==> src/rtl/mem_arbiter_pkg.sv <==
//==============================================================================
// Module   : mem_arbiter_pkg
// Purpose  : Shared types and constants for the unified-memory arbiter:
//            FSM state encoding, owner encoding and a small owner helper.
// Revision : 1.0 - initial release
//==============================================================================
`default_nettype none

package mem_arbiter_pkg;

   localparam int MA_STATE_WIDTH = 3;
   localparam int MA_CNT_W       = 3;

   typedef enum logic [MA_STATE_WIDTH-1:0] {
      MA_STATE_IDLE  = 3'd0,
      MA_STATE_ISSUE = 3'd1,
      MA_STATE_WAIT  = 3'd2,
      MA_STATE_CAPT  = 3'd3,
      MA_STATE_DONE  = 3'd4
   } ma_state_t;

   localparam logic MA_OWNER_CPU = 1'b0;
   localparam logic MA_OWNER_DBG = 1'b1;

   // The port that did not hold the previous grant
   function automatic logic ma_other(input logic owner);
      return (owner == MA_OWNER_CPU) ? MA_OWNER_DBG : MA_OWNER_CPU;
   endfunction

endpackage

`default_nettype wire

==> src/rtl/mem_arbiter_if.sv <==
//==============================================================================
// Module   : mem_arbiter_if
// Purpose  : Bundles the CPU port, debug port and memory-side bus of the
//            unified-memory arbiter. slave = arbiter view, master = system view.
// Revision : 1.0 - initial release
//==============================================================================
`default_nettype none

interface mem_arbiter_if #(
   parameter int ADDR_W = 32,
   parameter int DATA_W = 32
);
   // CPU controller port
   logic              cpu_req_i;
   logic              cpu_we_i;
   logic [ADDR_W-1:0] cpu_addr_i;
   logic [DATA_W-1:0] cpu_wdata_i;
   logic [DATA_W-1:0] cpu_rdata_o;
   logic              cpu_done_o;
   logic              cpu_stall_o;
   // Debug / program-loader port
   logic              dbg_req_i;
   logic              dbg_we_i;
   logic [ADDR_W-1:0] dbg_addr_i;
   logic [DATA_W-1:0] dbg_wdata_i;
   logic [DATA_W-1:0] dbg_rdata_o;
   logic              dbg_done_o;
   // Memory side
   logic              mem_en_o;
   logic              mem_we_o;
   logic [ADDR_W-1:0] mem_addr_o;
   logic [DATA_W-1:0] mem_wdata_o;
   logic [DATA_W-1:0] mem_rdata_i;

   modport slave (
      input  cpu_req_i, cpu_we_i, cpu_addr_i, cpu_wdata_i,
      input  dbg_req_i, dbg_we_i, dbg_addr_i, dbg_wdata_i,
      input  mem_rdata_i,
      output cpu_rdata_o, cpu_done_o, cpu_stall_o,
      output dbg_rdata_o, dbg_done_o,
      output mem_en_o, mem_we_o, mem_addr_o, mem_wdata_o
   );

   modport master (
      output cpu_req_i, cpu_we_i, cpu_addr_i, cpu_wdata_i,
      output dbg_req_i, dbg_we_i, dbg_addr_i, dbg_wdata_i,
      output mem_rdata_i,
      input  cpu_rdata_o, cpu_done_o, cpu_stall_o,
      input  dbg_rdata_o, dbg_done_o,
      input  mem_en_o, mem_we_o, mem_addr_o, mem_wdata_o
   );

endinterface

`default_nettype wire

==> src/rtl/mem_arbiter_rr_arbiter2.sv <==
//==============================================================================
// Module   : rr_arbiter2
// Purpose  : Two-request round-robin pick. i_req[0]=CPU, i_req[1]=DBG.
//            A tie goes to the port that did not win last. When i_lock is
//            set and the last owner was DBG, the CPU is never picked.
// Revision : 1.0 - initial release
//==============================================================================
`default_nettype none

module rr_arbiter2
   import mem_arbiter_pkg::*;
(
   input  wire logic [1:0] i_req,
   input  wire logic       i_last,
   input  wire logic       i_lock,
   output logic            o_valid,
   output logic            o_grant
);

   // Combinational grant selection
   always_comb begin
      o_valid = 1'b0;
      o_grant = MA_OWNER_CPU;
      if (i_lock && (i_last == MA_OWNER_DBG)) begin
         // Debug burst in progress: only debug may be served
         o_valid = i_req[1];
         o_grant = MA_OWNER_DBG;
      end else if (i_req[0] && i_req[1]) begin
         o_valid = 1'b1;
         o_grant = ma_other(i_last);
      end else if (i_req[0]) begin
         o_valid = 1'b1;
         o_grant = MA_OWNER_CPU;
      end else if (i_req[1]) begin
         o_valid = 1'b1;
         o_grant = MA_OWNER_DBG;
      end
   end

endmodule

`default_nettype wire

==> src/rtl/mem_arbiter.sv <==
//==============================================================================
// Module   : mem_arbiter
// Purpose  : Serialises CPU-controller and debug-port accesses to the single
//            unified memory, one transaction at a time. A granted request is
//            registered, issued for one cycle, its read data captured MEM_LAT
//            cycles later and a one-cycle done pulse returned to the owner.
// Options  : MEM_ARB_LOCK_EN - adds dbg_lock_i, which keeps the memory with
//            the debug port for back-to-back bursts.
// Revision : 1.0 - initial release
//==============================================================================
`default_nettype none

module mem_arbiter
   import mem_arbiter_pkg::*;
#(
   parameter int ADDR_W  = 32,
   parameter int DATA_W  = 32,
   parameter int MEM_LAT = 1
)(
   input  wire logic    clk,
   input  wire logic    rst_n,
   mem_arbiter_if.slave bus,
`ifdef MEM_ARB_LOCK_EN
   input  wire logic    dbg_lock_i,
`endif
   output logic         busy_o,
   output logic         owner_o
);

   if ((MEM_LAT < 1) || (MEM_LAT > 4)) begin : g_bad_mem_lat
      $error("mem_arbiter: MEM_LAT must be in 1..4");
   end

   // Last WAIT-cycle count; the counter is loaded with 1 on leaving ISSUE
   localparam logic [MA_CNT_W-1:0] c_last_wait = MA_CNT_W'(MEM_LAT - 1);

   ma_state_t           r_state;
   ma_state_t           w_next;
   logic [MA_CNT_W-1:0] r_cnt;
   logic                r_owner;
   logic                r_last;
   logic                r_we;
   logic [ADDR_W-1:0]   r_addr;
   logic [DATA_W-1:0]   r_wdata;
   logic [DATA_W-1:0]   r_cpu_rdata;
   logic [DATA_W-1:0]   r_dbg_rdata;
   logic                w_gnt_valid;
   logic                w_gnt;
   logic                w_lock;
   logic                w_done;
   logic                w_cpu_done;

`ifdef MEM_ARB_LOCK_EN
   assign w_lock = dbg_lock_i;
`else
   assign w_lock = 1'b0;
`endif

   rr_arbiter2 u_rr (
      .i_req   ({bus.dbg_req_i, bus.cpu_req_i}),
      .i_last  (r_last),
      .i_lock  (w_lock),
      .o_valid (w_gnt_valid),
      .o_grant (w_gnt)
   );

   // State register; reset aborts any transaction in flight
   always_ff @(posedge clk or negedge rst_n) begin
      if (!rst_n) r_state <= MA_STATE_IDLE;
      else        r_state <= w_next;
   end

   // Next-state logic
   always_comb begin
      w_next = r_state;
      unique case (r_state)
         MA_STATE_IDLE:  if (w_gnt_valid) w_next = MA_STATE_ISSUE;
         MA_STATE_ISSUE: w_next = (MEM_LAT > 1) ? MA_STATE_WAIT : MA_STATE_CAPT;
         MA_STATE_WAIT:  if (r_cnt == c_last_wait) w_next = MA_STATE_CAPT;
         MA_STATE_CAPT:  w_next = MA_STATE_DONE;
         MA_STATE_DONE:  w_next = MA_STATE_IDLE;
         default:        w_next = MA_STATE_IDLE;
      endcase
   end

   // Grant latch, latency counter, read-data capture and round-robin history
   always_ff @(posedge clk or negedge rst_n) begin
      if (!rst_n) begin
         r_cnt       <= '0;
         r_owner     <= MA_OWNER_CPU;
         r_last      <= MA_OWNER_DBG;   // CPU wins the first tie
         r_we        <= 1'b0;
         r_addr      <= '0;
         r_wdata     <= '0;
         r_cpu_rdata <= '0;
         r_dbg_rdata <= '0;
      end else begin
         unique case (r_state)
            MA_STATE_IDLE: begin
               if (w_gnt_valid) begin
                  r_owner <= w_gnt;
                  r_we    <= (w_gnt == MA_OWNER_DBG) ? bus.dbg_we_i    : bus.cpu_we_i;
                  r_addr  <= (w_gnt == MA_OWNER_DBG) ? bus.dbg_addr_i  : bus.cpu_addr_i;
                  r_wdata <= (w_gnt == MA_OWNER_DBG) ? bus.dbg_wdata_i : bus.cpu_wdata_i;
               end
            end
            MA_STATE_ISSUE: r_cnt <= MA_CNT_W'(1);
            MA_STATE_WAIT:  if (r_cnt != c_last_wait) r_cnt <= r_cnt + 1'b1;
            MA_STATE_CAPT: begin
               if (!r_we) begin
                  if (r_owner == MA_OWNER_DBG) r_dbg_rdata <= bus.mem_rdata_i;
                  else                         r_cpu_rdata <= bus.mem_rdata_i;
               end
            end
            MA_STATE_DONE:  r_last <= r_owner;
            default: ;
         endcase
      end
   end

   assign w_done     = (r_state == MA_STATE_DONE);
   assign w_cpu_done = w_done && (r_owner == MA_OWNER_CPU);

   assign bus.mem_en_o    = (r_state == MA_STATE_ISSUE);
   assign bus.mem_we_o    = (r_state == MA_STATE_ISSUE) && r_we;
   assign bus.mem_addr_o  = r_addr;
   assign bus.mem_wdata_o = r_wdata;

   assign bus.cpu_rdata_o = r_cpu_rdata;
   assign bus.cpu_done_o  = w_cpu_done;
   // Gated by rst_n so every output reads 0 while reset is held
   assign bus.cpu_stall_o = rst_n && bus.cpu_req_i && !w_cpu_done;
   assign bus.dbg_rdata_o = r_dbg_rdata;
   assign bus.dbg_done_o  = w_done && (r_owner == MA_OWNER_DBG);

   assign busy_o  = (r_state != MA_STATE_IDLE);
   assign owner_o = r_owner;

endmodule

`default_nettype wire

==> src/flat_wrapper.sv <==
// flat-port wrapper written by rule: the top's interface ports become plain ports
module mem_arbiter_flat import mem_arbiter_pkg::*;
#(
   parameter int ADDR_W  = 32,
   parameter int DATA_W  = 32,
   parameter int MEM_LAT = 1
)
  (clk, rst_n, busy_o, owner_o, bus_cpu_req_i, bus_cpu_we_i, bus_cpu_addr_i, bus_cpu_wdata_i, bus_dbg_req_i, bus_dbg_we_i, bus_dbg_addr_i, bus_dbg_wdata_i, bus_mem_rdata_i, bus_cpu_rdata_o, bus_cpu_done_o, bus_cpu_stall_o, bus_dbg_rdata_o, bus_dbg_done_o, bus_mem_en_o, bus_mem_we_o, bus_mem_addr_o, bus_mem_wdata_o);
  mem_arbiter_if #(.ADDR_W(ADDR_W), .DATA_W(DATA_W)) bus_i ();
  input  wire logic clk;
  input  wire logic rst_n;
  output logic busy_o;
  output logic owner_o;
  input wire logic [$bits(bus_i.cpu_req_i)-1:0] bus_cpu_req_i;
  input wire logic [$bits(bus_i.cpu_we_i)-1:0] bus_cpu_we_i;
  input wire logic [$bits(bus_i.cpu_addr_i)-1:0] bus_cpu_addr_i;
  input wire logic [$bits(bus_i.cpu_wdata_i)-1:0] bus_cpu_wdata_i;
  input wire logic [$bits(bus_i.dbg_req_i)-1:0] bus_dbg_req_i;
  input wire logic [$bits(bus_i.dbg_we_i)-1:0] bus_dbg_we_i;
  input wire logic [$bits(bus_i.dbg_addr_i)-1:0] bus_dbg_addr_i;
  input wire logic [$bits(bus_i.dbg_wdata_i)-1:0] bus_dbg_wdata_i;
  input wire logic [$bits(bus_i.mem_rdata_i)-1:0] bus_mem_rdata_i;
  output wire logic [$bits(bus_i.cpu_rdata_o)-1:0] bus_cpu_rdata_o;
  output wire logic [$bits(bus_i.cpu_done_o)-1:0] bus_cpu_done_o;
  output wire logic [$bits(bus_i.cpu_stall_o)-1:0] bus_cpu_stall_o;
  output wire logic [$bits(bus_i.dbg_rdata_o)-1:0] bus_dbg_rdata_o;
  output wire logic [$bits(bus_i.dbg_done_o)-1:0] bus_dbg_done_o;
  output wire logic [$bits(bus_i.mem_en_o)-1:0] bus_mem_en_o;
  output wire logic [$bits(bus_i.mem_we_o)-1:0] bus_mem_we_o;
  output wire logic [$bits(bus_i.mem_addr_o)-1:0] bus_mem_addr_o;
  output wire logic [$bits(bus_i.mem_wdata_o)-1:0] bus_mem_wdata_o;
  assign bus_i.cpu_req_i = bus_cpu_req_i;
  assign bus_i.cpu_we_i = bus_cpu_we_i;
  assign bus_i.cpu_addr_i = bus_cpu_addr_i;
  assign bus_i.cpu_wdata_i = bus_cpu_wdata_i;
  assign bus_i.dbg_req_i = bus_dbg_req_i;
  assign bus_i.dbg_we_i = bus_dbg_we_i;
  assign bus_i.dbg_addr_i = bus_dbg_addr_i;
  assign bus_i.dbg_wdata_i = bus_dbg_wdata_i;
  assign bus_i.mem_rdata_i = bus_mem_rdata_i;
  assign bus_cpu_rdata_o = bus_i.cpu_rdata_o;
  assign bus_cpu_done_o = bus_i.cpu_done_o;
  assign bus_cpu_stall_o = bus_i.cpu_stall_o;
  assign bus_dbg_rdata_o = bus_i.dbg_rdata_o;
  assign bus_dbg_done_o = bus_i.dbg_done_o;
  assign bus_mem_en_o = bus_i.mem_en_o;
  assign bus_mem_we_o = bus_i.mem_we_o;
  assign bus_mem_addr_o = bus_i.mem_addr_o;
  assign bus_mem_wdata_o = bus_i.mem_wdata_o;
  mem_arbiter #(.ADDR_W(ADDR_W), .DATA_W(DATA_W), .MEM_LAT(MEM_LAT)) u_core (.clk(clk), .rst_n(rst_n), .bus(bus_i), .busy_o(busy_o), .owner_o(owner_o));
endmodule
==> config.mk <==
export PLATFORM = ihp-sg13g2
export DESIGN_NAME = mem_arbiter_flat
export DESIGN_NICKNAME = d
export VERILOG_FILES = /design/src/rtl/mem_arbiter_pkg.sv /design/src/rtl/mem_arbiter_if.sv /design/src/rtl/mem_arbiter_rr_arbiter2.sv /design/src/rtl/mem_arbiter.sv /design/src/flat_wrapper.sv
export SDC_FILE = /design/constraint.sdc
export NUM_CORES = 1
export LEC_CHECK = 0
export BUFFER_PORTS_ARGS = -buffer_cell sg13g2_buf_1
export CAP_MARGIN = 20
export CORE_UTILIZATION = 40
export DETAILED_ROUTE_END_ITERATION = 8
export GPL_TIMING_DRIVEN = 1
export PLACE_DENSITY = 0.77
export SYNTH_ARGS = -nofsm -noshare
export SYNTH_HDL_FRONTEND = slang
export SYNTH_SLANG_ARGS = --single-unit
==> constraint.sdc <==
create_clock -name clk -period 1.67 [get_ports clk]
set_input_delay 0.0835 -clock clk [delete_from_list [all_inputs] [get_ports clk]]
set_output_delay 0.0835 -clock clk [all_outputs]
set_load 0.02 [all_outputs]
# [Word-level counts from Yosys, hierarchy flattened]
# Index checks and enable logic that the tools add are counted.
# Widths: inputs -> output; s select.
[totals] output_inout_bits=135 ff_bits=137
[op_classes] eq_ne=7 mux=14 n_reduce_logical=17 n_bitwise=2 n_addsub=1
[op_table] cell="$mux 32" n=2
[op_table] cell="$pmux 3 s4" n=1
[op_table] cell="$mux 3" n=3
[op_table] cell="$mux 1" n=7
[op_table] cell="$eq 3x2->1 const B" n=2
[op_table] cell="$logic_and 1x1->1" n=6
[op_table] cell="$logic_not 3->1" n=2
[op_table] cell="$pmux 3 s2" n=1
[op_table] cell="$reduce_and 2->1" n=3
[op_table] cell="$reduce_and 3->1" n=2
[op_table] cell="$reduce_bool 3->1" n=2
[op_table] cell="$ne 2x1->1 const B" n=2
[op_table] cell="$add 3x1->3 const B" n=1
[op_table] cell="$eq 3x1->1 const B" n=1
[op_table] cell="$eq 3x3->1 const B" n=1
[op_table] cell="$ne 2x2->1 const B" n=1
[op_table] cell="$not 1->1" n=2
[op_table] cell="$reduce_bool 2->1" n=1
[op_table] cell="$logic_not 1->1" n=1

# [Depth between registers and ports, before layout]
# Gate-level depths: netlist of run 1.
[logic_depth] ltp_word=5 ltp_mapped=8 depth_no_buf=3

# [Modules after synthesis]
# From an unflattened synthesis of run 1, not the netlist that was laid out.
[unflattened] cells_unflattened=408 area_unflattened_um2=11037.0
[modules_own_cells] module="mem_arbiter" area_each_um2=10988.0 seq_area_each_um2=6711.5 instances=1 cells_per_inst=402
[modules_own_cells] module="rr_arbiter2" area_each_um2=49.0 seq_area_each_um2=0.0 instances=1 cells_per_inst=6

# [Worst setup path before layout of run 1]
# OpenSTA, ideal clock, no wires.
[synth_timing] path_kind="register -> register" start="reg u_core.r_state[2]" end="reg u_core.r_cpu_rdata[0] (netlist: u_core.bus.cpu_rdata_o[0])" n_path_buf=2 arrival_ns=1.009 setup_slack_ns=0.539 period_less_slack_ns=1.131 stages_incl_launch_ff=6 setup_ns=0.122 required_ns=1.548 path_cell_list="dfrbpq_1 -> buf_16 -> nand2b_2 -> nor4_2 -> buf_8 -> mux2_1"
[synth_between] elab_chain_len=2
[synth_lines] item="from (decl)" line_no="mem_arbiter.sv:37" source="ma_state_t r_state;"
[synth_lines] item="from (signal assigned)" line_no="mem_arbiter.sv:70" source="else r_state <= w_next;"
[synth_lines] item="$eq 3x2->1" line_no="mem_arbiter.sv:98" source="unique case (r_state)"
[synth_lines] item="$reduce_and 3->1 (no line)"
[synth_lines] item="to (signal assigned)" line_no="mem_arbiter.sv:112" source="else r_cpu_rdata <= bus.mem_rdata_i;"
[synth_lines] item="to (decl)" line_no="mem_arbiter.sv:45" source="logic [DATA_W-1:0] r_cpu_rdata;"
# Every way passes these cells.
# A chain may end at the register's enable or synchronous reset.

# [Worst setup path after layout of run 1]
[layout_timing] start="in bus_dbg_req_i" end="reg u_core.r_wdata[11] (netlist: u_core.bus.mem_wdata_o[11])"
[layout_between] elab_chain_len=4
[layout_lines] item="from (decl)" line_no="flat_wrapper.sv:18" source="input wire logic [$bits(bus_i.dbg_req_i)-1:0] bus_dbg_req_i;"
[layout_lines] item="$mux 1" line_no="mem_arbiter_rr_arbiter2.sv:34" source="end else if (i_req[1]) begin"
[layout_lines] item="$mux 1" line_no="mem_arbiter_rr_arbiter2.sv:31" source="end else if (i_req[0]) begin"
[layout_lines] item="$mux 1" line_no="mem_arbiter_rr_arbiter2.sv:28" source="end else if (i_req[0] && i_req[1]) begin"
[layout_lines] item="$mux 32 or $reduce_and 2->1 (tied branches)"
[layout_lines] item="to (signal assigned)" line_no="mem_arbiter.sv:104" source="r_wdata <= (w_gnt == MA_OWNER_DBG) ? bus.dbg_wdata_i : bus.cpu_wdata_i;"
[layout_lines] item="to (decl)" line_no="mem_arbiter.sv:44" source="logic [DATA_W-1:0] r_wdata;"
# Parallel ways exist; a longest one is shown, timed or not.

==> flow_metrics.env, run 1 <==
export IMPL_status="finished with violations"
export IMPL_failing_checks="max-fanout violations"
export IMPL_grt_max_degree=17
export IMPL_wl_mm=37.04
export IMPL_leading_cell_type_in_the_layout_fill_and_taps_excluded="sg13g2_buf_1"
export IMPL_grt_first_pass_wirelength_mm=55.18
export IMPL_r2r_start="u_core.r_state[0]$_DFFE_PN0P_"
export IMPL_critical_path_required_ps=1910
export IMPL_timing_worst_setup_path_type="primary input to register"
export IMPL_power_switching_fraction_pct=28.13
export IMPL_area_sequential_mm2=0.006711
export IMPL_route_layer_metal2_wl_mm=17.10
export IMPL_worst_r2r_cell_count=6
export IMPL_cts_path_max_buffers=3
export IMPL_clockPowerShare_pct=25.0
export IMPL_via_count_of_the_first_global_routing_pass=6923
export IMPL_synth_cell_types=28
export IMPL_timing_fmax_mhz=641.4
export IMPL_timing_critical_path_from="bus_dbg_req_i"
export IMPL_dpl_hpwl_mm=23.04
export IMPL_htreeDepth=5
export IMPL_post_route_fraction_of_the_period_consumed_by_the_critical_path_pct=93.35
export IMPL_total_standard_cell_area_after_synthesis_mm2=0.01113
export IMPL_die_area_mm2=0.04073
export IMPL_setup_viol_count_final=0
export IMPL_yosys_register_bits=137
export IMPL_maximum_fanout_along_the_worst_path=8
export IMPL_peakVddDrop_uv=8306
export IMPL_finClkSkew_ps=6.126
export IMPL_post_route_drc_count=0
export IMPL_synth_avg_cell_area_um2=20.17
export IMPL_number_of_antenna_violations_at_the_first_check_in_global_routing=0
export IMPL_drt_first_pass_iters=5
export IMPL_sort_of_element_at_the_end_of_the_critical_path="register"
export IMPL_start_util_pct=41.12
export IMPL_total_area_of_multi_input_combinational_cells_mm2=0.003135
export IMPL_synthesis_nets=718
export IMPL_final_layout_size_suffix_gt1_share_pct=6.121
export IMPL_netlist_instances=552
export IMPL_p_comb_share_pct=29.7
export IMPL_overflow=0
export IMPL_ant_nets=0
export IMPL_most_common_layout_cells="sg13g2_buf_1, sg13g2_dlygate4sd3_1, sg13g2_inv_1, sg13g2_dfrbpq_1, sg13g2_a21oi_1"
export IMPL_route_metal3_wl_mm=17.33
export IMPL_preCtsSetupSlack_ps=248.0
export IMPL_routabilityCongestion=0.6306
export IMPL_clk_transition_reported_paths_ps=20
export IMPL_buffer_ports_inserted=300
export IMPL_slew_violations=0
export IMPL_power_switching_w=0.004545
export IMPL_antenna_cells_inserted=0
export IMPL_nNetsFinal=1270
export IMPL_area_growth_pct=58.24
export IMPL_clock_tree_root_cell="sg13g2_buf_8"
export IMPL_internal_power_w=0.01161
export IMPL_nFillCells=1111
export IMPL_fp_coreArea_mm2=0.02707
export IMPL_worst_slew_margin_rel_pct=82.86
export IMPL_hold_viol_final=0
export IMPL_clkLatencyLatePin_ps=370
export IMPL_detailroute_via_count=6676
export IMPL_vias_per_cell=6.009
export IMPL_floorplan_tapcells=0
export IMPL_drt_wirelength_per_cell_um=33.34
export IMPL_grt_use_total_pct=12.00
export IMPL_clkSinkCount=137
export IMPL_rsz0062_at_grt="no"
export IMPL_initialDrtViolationCount=549
export IMPL_timing_final_crit_period_ps=1559
export IMPL_setup_total_negative_slack_ps=0
export IMPL_hold_path_class="primary input to asynchronous set/reset pin"
export IMPL_ys_warn_count=1
export IMPL_numCtsBuffers=49
export IMPL_dieHeight_um=201.8
export IMPL_power_leakage_nw=791.4
export IMPL_seq_total_area_yosys_pct=60.29
export IMPL_postCtsSetupBuffers=0
export IMPL_cellPowerDensity_mw_per_mm2=917.2
export IMPL_worstMarginPinSlew_ps=429.7
export IMPL_post_route_worst_setup_slack_ps=111.0
export IMPL_power_sequential_fraction_pct=45.3
export IMPL_cts_tree="built"
export IMPL_cap_viol_max_count=0
export IMPL_arrival_ps=1800
export IMPL_metal4_length_mm=2.540
export IMPL_die_width_um=201.8
export IMPL_placementRows=43
export IMPL_drv_fanout=1
export IMPL_ioPinCount=301
export IMPL_critical_path_startpoint_type="primary input"
-- timing repair --
| item | 4_1_cts | 5_1_grt |
|---|---|---|
| gates resized for setup | 0 | 6 |
| setup endpoints to repair | 0 | 22 |
| hold buffers | 163 | 0 |
| hold endpoints to repair | 130 | 0 |
-- synth_stat cells (all sizes together) --
library cell,instances,area share [%]
and2,3,0.24
nor4,3,0.39
or3,1,0.11
mux2,65,11
nand2,3,0.20
and3,2,0.23
nand4,1,0.098
nand3,2,0.16
a221oi,65,8.5
o21ai,4,0.33
inv,135,6.6
nor2,5,0.33
a21oi,70,5.7
nor3,3,0.24
or2,1,0.081
dfrbpq,137,60
or4,1,0.13
nand2b,3,0.29
nor2b,2,0.16
nand3b,2,0.23
a22oi,1,0.097
buf,43,5.0
-- state kept, by name (all words and copies together) (netlist names) --
name / cells
u_core.bus.cpu_rdata_o: 32
u_core.bus.dbg_rdata_o: 32
u_core.bus.mem_addr_o: 32
u_core.bus.mem_wdata_o: 32
u_core.r_cnt: 3
u_core.r_state: 3
u_core.owner_o: 1
u_core.r_last: 1
u_core.r_we: 1
-- worst paths after layout --
check / to / slack (ps)
hold / removal: u_core.r_last$_DFFE_PN1P_ / 120
setup / recovery: u_core.bus.mem_wdata_o[11]$_DFFE_PN0P_ / 110
hold reg to reg: u_core.bus.mem_addr_o[4]$_DFFE_PN0P_ / 290
max in group asynchronous: u_core.bus.mem_wdata_o[16]$_DFFE_PN0P_ / 1040
min in group clk: u_core.bus.mem_addr_o[13]$_DFFE_PN0P_ / 220
setup reg to reg: u_core.bus.mem_wdata_o[11]$_DFFE_PN0P_ / 120
-- through the flow --
step                area (um^2)  hold WS, ps  util [%]  std cells  total power (W)
detailed placement        13380        255.5     49.44        890          0.01117
floorplan                 11130        180.5         -        552         0.009641
global placement          13380        255.4     49.44        890          0.01108
finish                    17610        121.3     65.06       1111          0.01616
CTS                       17600        134.4     65.01       1111          0.01591
global route              17610        145.9     65.06       1111          0.01680
-- per-layer routing --
metal   up-vias  part of all wire, %  global-route usage, %
Metal3      367                   47                  19.63
Metal5        -                 0.19                      0
Metal2     3186                   46                  28.04
Metal4       15                  6.9                  1.353
Metal1     3108                    -                      -
-- power groups by stage --
stage	clock network [W]	logic, W	registers (W)
final	0.00404	0.00480	0.00731
after global routing	0.00424	0.00513	0.00742
after CTS	0.00406	0.00460	0.00725
after detailed placement	0	0.00392	0.00725
after global placement	0	0.00384	0.00724
after floorplan	0	0.00170	0.00794
-- worst max-delay path, cell delays in order --
cell	delay [ps]
sg13g2_dlygate4sd3_1	360
sg13g2_buf_1	140
sg13g2_or2_1	180
sg13g2_buf_2	190
sg13g2_buf_2	160
sg13g2_a21oi_1	90
sg13g2_a221oi_1	140
sg13g2_dlygate4sd3_1	440
-- kinds of logic (layout without fill, tap and decap cells) --
kind of cell / count (synthesis) / count (layout) / synth area share, %
muxes: 65 / 65 / 10.59
DFF: 137 / 137 / 60.29
and+or+nand+nor: 32 / 32 / 2.901
buffers and inverters: 178 / 737 / 11.61
AOI/OAI and AO/OA: 140 / 140 / 14.60
-- layout make-up --
type | instances | share of cell area (%)
clock buffer | 49 | 8.539
clock inverter | 9 | 0.2781
inverter | 135 | 4.172
multi-input combinational | 237 | 17.80
sequential | 137 | 38.10
timing repair buffer | 544 | 31.11
Note: power is estimated with default switching activity, not from simulation.
==> run 2, diff against run 1 <==
- SETUP_SLACK_MARGIN: default -> 0.5
==> run 2 against run 1 <==
- largest cell class unchanged
- combinational power is 4.8% higher
- maximum frequency is 31% higher
- global-route usage is 0.56 points higher
- critical path depth is 2 lower
- the flow still finishes with violations (max-fanout violations)
- largest power group unchanged
- sequential share of layout area is 1.6 points lower
- non-clock buffer count is 30 higher
- first-iteration DRC count is 5.6% higher
==> flow_metrics.env, run 2 (same netlist as run 1, synthesis figures left out) <==
export IMPL_status="finished with violations"
export IMPL_failing_checks="max-fanout violations"
export IMPL_clk_transition_reported_paths_ps=30
export IMPL_area_sequential_mm2=0.006717
export IMPL_final_layout_size_suffix_gt1_share_pct=10.25
export IMPL_critical_path_startpoint_type="register"
export IMPL_metal4_length_mm=3.238
export IMPL_cts_tree="built"
export IMPL_critical_path_slowest_cell="sg13g2_and3_2"
export IMPL_cellPowerDensity_mw_per_mm2=894.1
export IMPL_setup_total_negative_slack_ps=0
export IMPL_topRoutingLayerUsed="Metal5"
export IMPL_buf_inv_stages_crit_path=3
export IMPL_dieHeight_um=201.8
export IMPL_fp_coreArea_mm2=0.02707
export IMPL_arrival_ps=1430
export IMPL_grt_first_pass_wirelength_mm=57.46
export IMPL_worstMarginPinSlew_ps=249.6
export IMPL_clkLatencyLatePin_ps=370
export IMPL_grt_max_degree=17
export IMPL_grt_use_total_pct=12.56
export IMPL_vias_per_cell=6.089
export IMPL_hold_viol_final=0
export IMPL_drt_wirelength_per_cell_um=35.38
export IMPL_post_route_fraction_of_the_period_consumed_by_the_critical_path_pct=71.47
export IMPL_peakVddDrop_uv=7993
export IMPL_timing_critical_path_cells="nor3_2, and3_2, buf_8, buf_1, buf_1, a221oi_1"
export IMPL_ant_nets=0
export IMPL_total_area_of_multi_input_combinational_cells_mm2=0.003159
export IMPL_timing_final_crit_period_ps=1194
export IMPL_reg2reg_slack_ps=480
export IMPL_clock_tree_root_cell="sg13g2_buf_8"
export IMPL_post_layout_total_power_w=0.01645
export IMPL_post_route_drc_count=0
export IMPL_setup_viol_count_final=0
export IMPL_cap_viol_max_count=0
export IMPL_dpl_hpwl_mm=23.04
export IMPL_drv_fanout=1
export IMPL_worst_path_dominant_cell_family="simple AND/OR/NAND/NOR gates"
export IMPL_hold_path_class="primary input to asynchronous set/reset pin"
export IMPL_rsz0062_at_grt="yes"
export IMPL_nFillCells=1052
export IMPL_via_count_of_the_first_global_routing_pass=7119
export IMPL_sort_of_element_at_the_end_of_the_critical_path="register"
export IMPL_critical_path_required_ps=1910
export IMPL_clkSinkCount=137
export IMPL_finClkSkew_ps=5.435
export IMPL_ioPinCount=301
export IMPL_route_layer_metal2_wl_mm=18.77
export IMPL_leading_cell_type_in_the_layout_fill_and_taps_excluded="sg13g2_buf_1"
export IMPL_floorplan_tapcells=0
export IMPL_slew_violations=0
export IMPL_die_width_um=201.8
export IMPL_cts_path_max_buffers=3
export IMPL_overflow=0
export IMPL_power_leakage_nw=765.2
export IMPL_area_growth_pct=65.25
export IMPL_preCtsSetupSlack_ps=248.0
export IMPL_die_area_mm2=0.04073
export IMPL_nNetsFinal=1300
export IMPL_routabilityCongestion=0.6306
export IMPL_most_common_layout_cells="sg13g2_buf_1, sg13g2_dlygate4sd3_1, sg13g2_inv_1, sg13g2_dfrbpq_1, sg13g2_a21oi_1"
export IMPL_fin_area_mm2=0.01839
export IMPL_route_metal3_wl_mm=18.14
export IMPL_timing_fmax_mhz=837.8
export IMPL_wl_mm=40.37
export IMPL_buffer_ports_inserted=300
export IMPL_placement_cell_area_mm2=0.01338
export IMPL_worst_slew_margin_rel_pct=90.04
export IMPL_htreeDepth=5
export IMPL_path_common_cell="sg13g2_buf_1"
export IMPL_numCtsBuffers=49
export IMPL_number_of_antenna_violations_at_the_first_check_in_global_routing=0
export IMPL_placementRows=43
export IMPL_post_route_worst_setup_slack_ps=476.4
export IMPL_initialDrtViolationCount=580
export IMPL_drt_first_pass_iters=5
export IMPL_timing_worst_setup_path_type="register to register"
export IMPL_antenna_cells_inserted=0
export IMPL_cpPeakStageDelay_ps=310
export IMPL_start_util_pct=41.12
export IMPL_detailroute_via_count=6948
export IMPL_maximum_fanout_along_the_worst_path=6
-- run 2: changes by cell type in the layout (fill, tap and decap cells not counted), sizes merged --
cell  before  now
buf      430  460
-- run 2: through the flow --
stage                     std cells  hold slack [ps]  util [%]
final                          1141            103.5     67.94
after floorplan                 552            180.5         -
after global placement          890            255.4     49.44
after detailed placement        890            255.5     49.44
after CTS                      1123            134.4     65.94
after global routing           1141            134.9     67.94
-- run 2: final timing paths --
path	start	to	cells after the start
worst max-delay path	u_core.r_state[1]$_DFFE_PN0P_	u_core.bus.mem_addr_o[28]$_DFFE_PN0P_	6
worst min-delay path	rst_n	u_core.r_last$_DFFE_PN1P_	1
worst max register to register	u_core.r_state[1]$_DFFE_PN0P_	u_core.bus.mem_addr_o[28]$_DFFE_PN0P_	6
worst min register to register	u_core.bus.mem_addr_o[4]$_DFFE_PN0P_	u_core.bus.mem_addr_o[4]$_DFFE_PN0P_	2
max in group asynchronous	rst_n	u_core.bus.mem_wdata_o[20]$_DFFE_PN0P_	3
min in group clk	bus_dbg_req_i	u_core.bus.mem_addr_o[13]$_DFFE_PN0P_	4
-- run 2: power breakdown --
part | total [W] | switching, W | internal, W
clock network | 0.00409 | 0.00123 | 0.00285
logic | 0.00503 | 0.00283 | 0.00220
registers | 0.00733 | 0.000702 | 0.00663
-- run 2: area by class of cell --
class	instances	share of cell area (%)
Sequential cell	137	36.52
Clock buffer	49	8.177
Inverter	135	4.074
Timing Repair Buffer	574	33.79
Clock inverter	9	0.2663
Multi-Input combinational cell	237	17.17
-- run 2: timing repair --
| item | CTS | global route |
|---|---|---|
| setup buffers | 12 | 18 |
| endpoints found under the hold margin | 130 | 0 |
| hold buffers | 163 | 0 |
| endpoints found under the setup margin | 132 | 122 |
| resized for setup | 37 | 61 |
| pin swaps | 6 | 25 |
-- run 2: routing by layer --
metal	vias up	GRT usage [%]
Metal5	-	0.1525
Metal4	18	1.634
Metal3	476	20.10
Metal2	3286	29.54
Metal1	3168	-
